**src/rtl/op_amp_array.sv**
```systemverilog
// op_amp_array: multi-channel op-amp model; offset/diff, fixed-point gain, rail clamp and slew limit.
module op_amp_array #(
  parameter int WIDTH = 16,
  parameter int CHANNELS = 2,
  parameter int GAIN_W = 8,
  parameter int FRAC = 4,
  parameter int SLEW_W = 12,
  localparam int CW = CHANNELS > 1 ? $clog2(CHANNELS) : 1
) (
  input  logic                         clk,
  input  logic                         rst_n,
  input  logic                         in_valid,
  input  logic [CHANNELS*WIDTH-1:0]    vin_p,
  input  logic [CHANNELS*WIDTH-1:0]    vin_n,
  input  logic signed [WIDTH-1:0]      vcc,
  input  logic signed [WIDTH-1:0]      vee,
  input  logic                         cfg_we,
  input  logic [CW-1:0]                cfg_ch,
  input  logic [1:0]                   cfg_mode,
  input  logic [GAIN_W-1:0]            cfg_gain,
  input  logic signed [WIDTH-1:0]      cfg_offset,
  input  logic [SLEW_W-1:0]            cfg_slew,
  output logic                         out_valid,
  output logic [CHANNELS*WIDTH-1:0]    vout,
  output logic [CHANNELS-1:0]          sat_hi,
  output logic [CHANNELS-1:0]          sat_lo
);
  localparam int DW = WIDTH + 2;
  localparam int PW = DW + GAIN_W;
  logic v1, v2, v3, bad_rails;
  assign bad_rails = vee > vcc;
  always_ff @(posedge clk or negedge rst_n)
    if (!rst_n) {v1, v2, v3, out_valid} <= '0;
    else {v1, v2, v3, out_valid} <= {in_valid, v1, v2, v3};
  for (genvar c = 0; c < CHANNELS; c++) begin : g_ch
    logic [1:0] mode, m1, m2;
    logic [GAIN_W-1:0] gain, g1;
    logic signed [WIDTH-1:0] offset, vp, vn, tc, t3, vo, tgt, nxt;
    logic [SLEW_W-1:0] slew, s1, s2, s3;
    logic signed [DW-1:0] dm, d, d1;
    logic signed [PW-1:0] prod, p, p2;
    logic signed [WIDTH:0] diff;
    logic [WIDTH:0] mag;
    logic cmp, pos, hi, lo, hold, shi, slo, h3, hi3, lo3, hi_o, lo_o;
    assign vp = vin_p[c*WIDTH +: WIDTH];
    assign vn = vin_n[c*WIDTH +: WIDTH];
    assign vout[c*WIDTH +: WIDTH] = vo;
    assign sat_hi[c] = hi_o;
    assign sat_lo[c] = lo_o;
    always_ff @(posedge clk or negedge rst_n)
      if (!rst_n) begin
        mode <= '0;
        gain <= GAIN_W'(1 << FRAC);
        offset <= '0;
        slew <= '0;
      end else if (cfg_we && cfg_ch == CW'(c)) begin
        mode <= cfg_mode;
        gain <= cfg_gain;
        offset <= cfg_offset;
        slew <= cfg_slew;
      end
    always_comb begin
      dm = mode == 2'b01 ? DW'(vp) + DW'(offset) : DW'(vp) - DW'(vn) + DW'(offset);
      d = mode == 2'b11 ? -dm : dm;
      prod = d1 * $signed({1'b0, g1});
      p = m1 == 2'b10 ? PW'(d1) : prod >>> FRAC;
      cmp = m2 == 2'b10;
      pos = !p2[PW-1] && |p2;
      hi = p2 > PW'(vcc);
      lo = p2 < PW'(vee);
      hold = !bad_rails && cmp && p2 == '0;
      tc = bad_rails ? '0 : cmp ? (pos ? vcc : vee) : hi ? vcc : lo ? vee : p2[WIDTH-1:0];
      shi = bad_rails | (!hold & hi);
      slo = bad_rails | (!hold & lo);
      tgt = h3 ? vo : t3;
      diff = (WIDTH+1)'(tgt) - (WIDTH+1)'(vo);
      mag = diff[WIDTH] ? -diff : diff;
      nxt = s3 == '0 || mag <= (WIDTH+1)'(s3) ? tgt : diff[WIDTH] ? vo - WIDTH'(s3) : vo + WIDTH'(s3);
    end
    // Comparator hold resolves against the live vout at the final edge, like slew does
    always_ff @(posedge clk or negedge rst_n)
      if (!rst_n) begin
        {d1, m1, g1, s1} <= '0;
        {p2, m2, s2} <= '0;
        {t3, h3, hi3, lo3, s3} <= '0;
        {vo, hi_o, lo_o} <= '0;
      end else begin
        if (in_valid) {d1, m1, g1, s1} <= {d, mode, gain, slew};
        if (v1) {p2, m2, s2} <= {p, m1, s1};
        if (v2) {t3, h3, hi3, lo3, s3} <= {tc, hold, shi, slo, s2};
        if (v3) {vo, hi_o, lo_o} <= {nxt, hi3, lo3};
      end
  end
endmodule

```
**config.mk**
```make
export PLATFORM = ihp-sg13g2
export DESIGN_NAME = op_amp_array
export DESIGN_NICKNAME = d
export VERILOG_FILES = /design/src/rtl/op_amp_array.sv
export SDC_FILE = /design/constraint.sdc
export NUM_CORES = 2
export LEC_CHECK = 0
export BUFFER_PORTS_ARGS = -buffer_cell sg13g2_buf_2
export CELL_PAD_IN_SITES_DETAIL_PLACEMENT = 0
export CELL_PAD_IN_SITES_GLOBAL_PLACEMENT = 1
export CORE_MARGIN = 35
export CORE_UTILIZATION = 45
export CTS_CLUSTER_DIAMETER = 80
export DETAILED_ROUTE_END_ITERATION = 10
export PLACE_DENSITY_LB_ADDON = 0.1
export SLEW_MARGIN = 5
export SYNTH_ARGS = -nofsm -noshare
export SYNTH_HDL_FRONTEND = slang
export SYNTH_SLANG_ARGS = --single-unit
export TNS_END_PERCENT = 100
```
**constraint.sdc**
```tcl
create_clock -name clk -period 3.8 [get_ports clk]
set_input_delay 0.76 -clock clk [delete_from_list [all_inputs] [get_ports clk]]
set_output_delay 0.76 -clock clk [all_outputs]
set_load 0.05 [all_outputs]
```
## After elaboration in Yosys (flattened, before gate mapping)

Cells that the tools add are included.
W data, S select, Z words.

| storage, ports and cells | value |
|---|---|
| register bits | 338 |
| bits of input ports | 139 |
| output and inout bits | 37 |
| logic and storage cells | 129 |

| cells by class | value |
|---|---|
| $add $sub $neg | 16 |
| multiply operators | 2 |
| order comparisons | 7 |
| equal/unequal tests | 8 |
| multiplexer cells | 24 |
| bitwise gates (word level) | 9 |
| reduce and logical (&&, ||, !) cells | 21 |

Operators with widths:

| operator | number |
|---|---|
| $mux W16 | 16 |
| $mux W18 | 4 |
| $sub A16 B16 Y17 | 4 |
| $gt A26 B16 Y1 | 2 |
| $logic_not A26 Y1 | 2 |
| $lt A26 B16 Y1 | 2 |
| $mul A18 B9 Y26 | 2 |
| $mux W26 | 2 |
| $reduce_or A26 Y1 | 2 |
| $add A17 B16 Y18 | 2 |
| $neg A18 Y18 | 2 |
| $add A16 B16 Y17 | 2 |
| $le A17 B12 Y1 | 2 |
| $mux W17 | 2 |
| $neg A17 Y17 | 2 |
| $add A16 B12 Y16 | 2 |
| $sub A16 B12 Y16 | 2 |
| $logic_not A12 Y1 | 2 |
| $gt A16 B16 Y1 | 1 |
| $eq A2 B2 Y1 const B | 6 |
| $logic_and A1 B1 Y1 | 8 |
| $logic_not A1 Y1 | 5 |
| $and A1 B1 Y1 | 4 |
| $eq A2 B1 Y1 const B | 2 |
| 3 further kinds | 7 |

## Logic depth before layout (Yosys ltp)

| logic depth | value |
|---|---|
| word-level depth | 7 |
| gate-level depth with buffers | 30 |
| mapped depth without buffers | 20 |

## Worst setup path after synthesis

No wires, ideal clock.

| path | value |
|---|---|
| kind | input -> register |
| start | in vin_n[17] |
| end | reg g_ch[1].d1[16] |
| setup time | 0.118 ns |
| arrival | 3.787 ns |
| required time | 3.682 ns |
| setup slack | -0.105 ns |
| stages on the path | 30 |
| path buffers | 10 |
| cells stage by stage | buf_4 nand2b_1 buf_2 nor2_1 a221oi_1 buf_2 o21ai_1 and4_1 buf_1 or4_1 buf_4 nand4_1 and4_1 buf_8 o21ai_1 nand4_1 buf_4 a221oi_1 buf_4 and3_2 buf_8 or4_1 and4_1 a21oi_2 or4_1 or2_1 buf_4 o21ai_1 xnor2_1 mux2_1 |

| on the way | value |
|---|---|
| word-level cells in the longest chain between the ends | 5 |

Ends and longest elaborated chain:

| what | line | source |
|---|---|---|
| start: declaration | 14 | `input logic [CHANNELS*WIDTH-1:0] vin_n,` |
| $sub A16 B16 Y17 * | 63 | `dm = mode == 2'b01 ? DW'(vp) + DW'(offset) : DW'(vp) - DW'(vn) + DW'(offset);` |
| $add A17 B16 Y18 * | 63 |  |
| $mux W18 * | 63 |  |
| $neg A18 Y18 | 64 | `d = mode == 2'b11 ? -dm : dm;` |
| $mux W18 * | 64 |  |
| end signal: assignment | 88 | `if (in_valid) {d1, m1, g1, s1} <= {d, mode, gain, slew};` |
| end: declaration | 40 | `logic signed [DW-1:0] dm, d, d1;` |

Every way passes the cells marked *; elsewhere a longest branch is shown, timed or not.
A chain may end at the register's enable or synchronous reset.

## Worst setup path after layout

Ends and elaborated chain as after synthesis.

==> metrics <==
run status=finished clean; CTS tree=done; slowest stage delay, CP=about 0.22 ns; Avg Vias per Cell=6.37; r2r worst-path depth=26; Cell Chain, Critical Path=buf_2, nand2b_2, buf_1, nor3_2, a221oi_1, buf_2, o21ai_1, and4_1, or4_1, nand4_1, and4_2, o21ai_1, nand4_1, buf_2, o21ai_1, and3_2, nor2_1, a221oi_1, xnor2_1, or3_1, or2_1, o21ai_1, xnor2_1, mux2_1; area grow syn2layout=5.35%; Synth Net Count=6387; Critical Path AT=3.83 ns; HP Class=reg -> reg; Seq/Total Area, Yosys=a little over a fifth; post-synth cell types=37; Die Ht=478 um; hold depth=1; Final ANT Viol Nets=0; total track usage=9.77%; MaxCap Viol Count=0; Metal2 WL=~88000 um; Mapped Avg Cell Area=around 12 um^2; critical path type=in -> reg; Post-DP HPWL=~150000 um; commonest non-fill, non-tap cell in the layout=nand2_1; area of the core=around 160000 um^2; hold_buf cts=0; Synth Cell Area=approximately 75000 um^2; DR vias=a little over 40000; clk root buf=buf_16; period utilization=a little over nine tenths; Hold Violations, Final=0; TritonRoute pass-1 iters=5; CP Max Fanout=8; Yosys top cell area share=between 20 and 25%; Worst setup EP type=flop; DR WL Metal4=~6000 um; # H-tree levels=3; max-fanout violation count=0; largest net degree at the start of global routing=9; Chip Width=478 um; Worst Setup Start Kind=input port; register bit total from synthesis=330; worst-skew pair later-pin latency=around 0.3 ns; ANT cells=0; critical path depth in cells=24; Rows=between 100 and 150; CP most frequent cell=o21ai_1; Slew @ Worst Pin=0.758 ns; fill count=around 10000; Metal3 WL=about 85000 um; # port buffers=175; Top Family by Delay on Critical Path=simple AND/OR/NAND/NOR gates; dominant synthesized flop cell=dfrbpq_1; Die ar.=approximately 230000 um^2; Final Wtd Congestion=around 0.53; Synth area leader=dfrbpq_1; CTS max path bufs=3; clk sinks=330; synth top area cells=dfrbpq_1 22%, xnor2_1 10%, o21ai_1 8.4%; Relative slew margins=69.8%; Iter 0 DRT Violations=2188; Routed wire per std cell=27.6 um; clk_skew=around 0.013 ns; CP max-delay cell=and4_1; CP required=3.97 ns; Final min period=approximately 3.7 ns; Peak Freq=273 MHz; Synth Warn #=1; first-pass GRT wire length=around 270000 um; Final Max Slew Viols=0; Hold Slack=around 0.28 ns; antenna violations before repair=0; drt drc=0; Tap Count=0; cell count after synthesis=around 6200; WP buf/inv=4; Initial Util=45.4%; Final setup viols=0; num ports=between 150 and 200; total CTS buffers=about 60; most frequent cells in the layout=760 x nand2_1, 695 x o21ai_1, 649 x buf_1, 538 x xnor2_1, 528 x nor2_1; grt ovf=0; share of cells above drive strength 1=~6%; clock transition at the registers of the reported paths=approximately 0.020 ns; vias in the first global route=40900; Total Routed Length=between 150000 and 200000 um; nets@finish=around 6600
synth_stat cells (128+ instances only):
cell type / count
and2_1: 147
buf_2: 136
nand3_1: 153
nor3_1: 128
a21oi_1: 424
dfrbpq_1: 330
buf_1: 509
a22oi_1: 190
inv_1: 253
nand2b_1: 221
xor2_1: 201
mux2_1: 230
o21ai_1: 695
xnor2_1: 538
nor2_1: 530
nand2_1: 760
timing repair:
action                                  CTS  global route
endpoints found under the setup margin    0            25
resized for setup                         0            18
setup buffers                             0            47
routing by layer:
metal   vias to the layer above  global-route usage [%]  part of all wire (%)
Metal3                      804                    17.1                    47
Metal2                    19000                    22.2                    49
Metal5                        -                       0                 0.019
Metal1                    21600                       -                     -
Metal4                       11                   0.235                   3.4
cell families after synthesis:
group,synth area share (%)
AO/OA/AOI/OAI,20.5
XOR/XNOR,14.3
buffers and inverters,10.9
flip-flops,21.6
multiplexers,5.58
AND/OR/NAND/NOR,27.1
stage by stage:
stage	cells	instance area (um^2)	util [%]	worst slack, ns	TNS [ns]
2_1_floorplan	6248	74800	-	0.000121	0
3_3_place_gp	6365	75000	45.5	-0.100	-0.215
3_5_place_dp	6365	75000	45.5	-0.168	-0.446
4_1_cts	6453	78300	47.5	0.149	0
5_1_grt	6500	78800	47.8	-0.0181	-0.0357
6_report	6500	78800	47.8	0.141	0
final cells by class:
| class | count | area, um^2 | share of cell area [%] |
|---|---|---|---|
| sequential | 330 | 16200 | 20.5 |
| clock inverter | 14 | 102 | 0.129 |
| clock buffer | 74 | 3290 | 4.18 |
| timing repair buffer | 915 | 7270 | 9.23 |
| inverter | 255 | 1390 | 1.77 |
| multi-input combinational | 4912 | 50500 | 64.2 |
flip-flops by register name, summed over array words and instances (netlist names), 24 cells and up:
name / flops
g_ch.p2: 44
g_ch.s2: 24
g_ch.s1: 24
g_ch.offset: 32
g_ch.vo: 32
g_ch.t3: 32
g_ch.d1: 36
g_ch.s3: 24
g_ch.slew: 24
final timing paths:
| path | from | slack, ns | to |
|---|---|---|---|
| min in group asynchronous | rst_n | 0.81 | g_ch[0].g1[2] |
| setup reg to reg | g_ch[1].t3[12] | 0.26 | g_ch[1].vo[13] |
| max in group asynchronous | rst_n | 2.09 | g_ch[0].slew[0] |
| setup / recovery | vin_n[17] | 0.14 | g_ch[1].d1[16] |
| hold / removal | g_ch[1].gain[4] | 0.28 | g_ch[1].g1[4] |
| hold reg to reg | g_ch[1].gain[4] | 0.28 | g_ch[1].g1[4] |
Power is not shown: default switching activity piles up to over one toggle a cycle in this logic, so the estimate is an artifact.
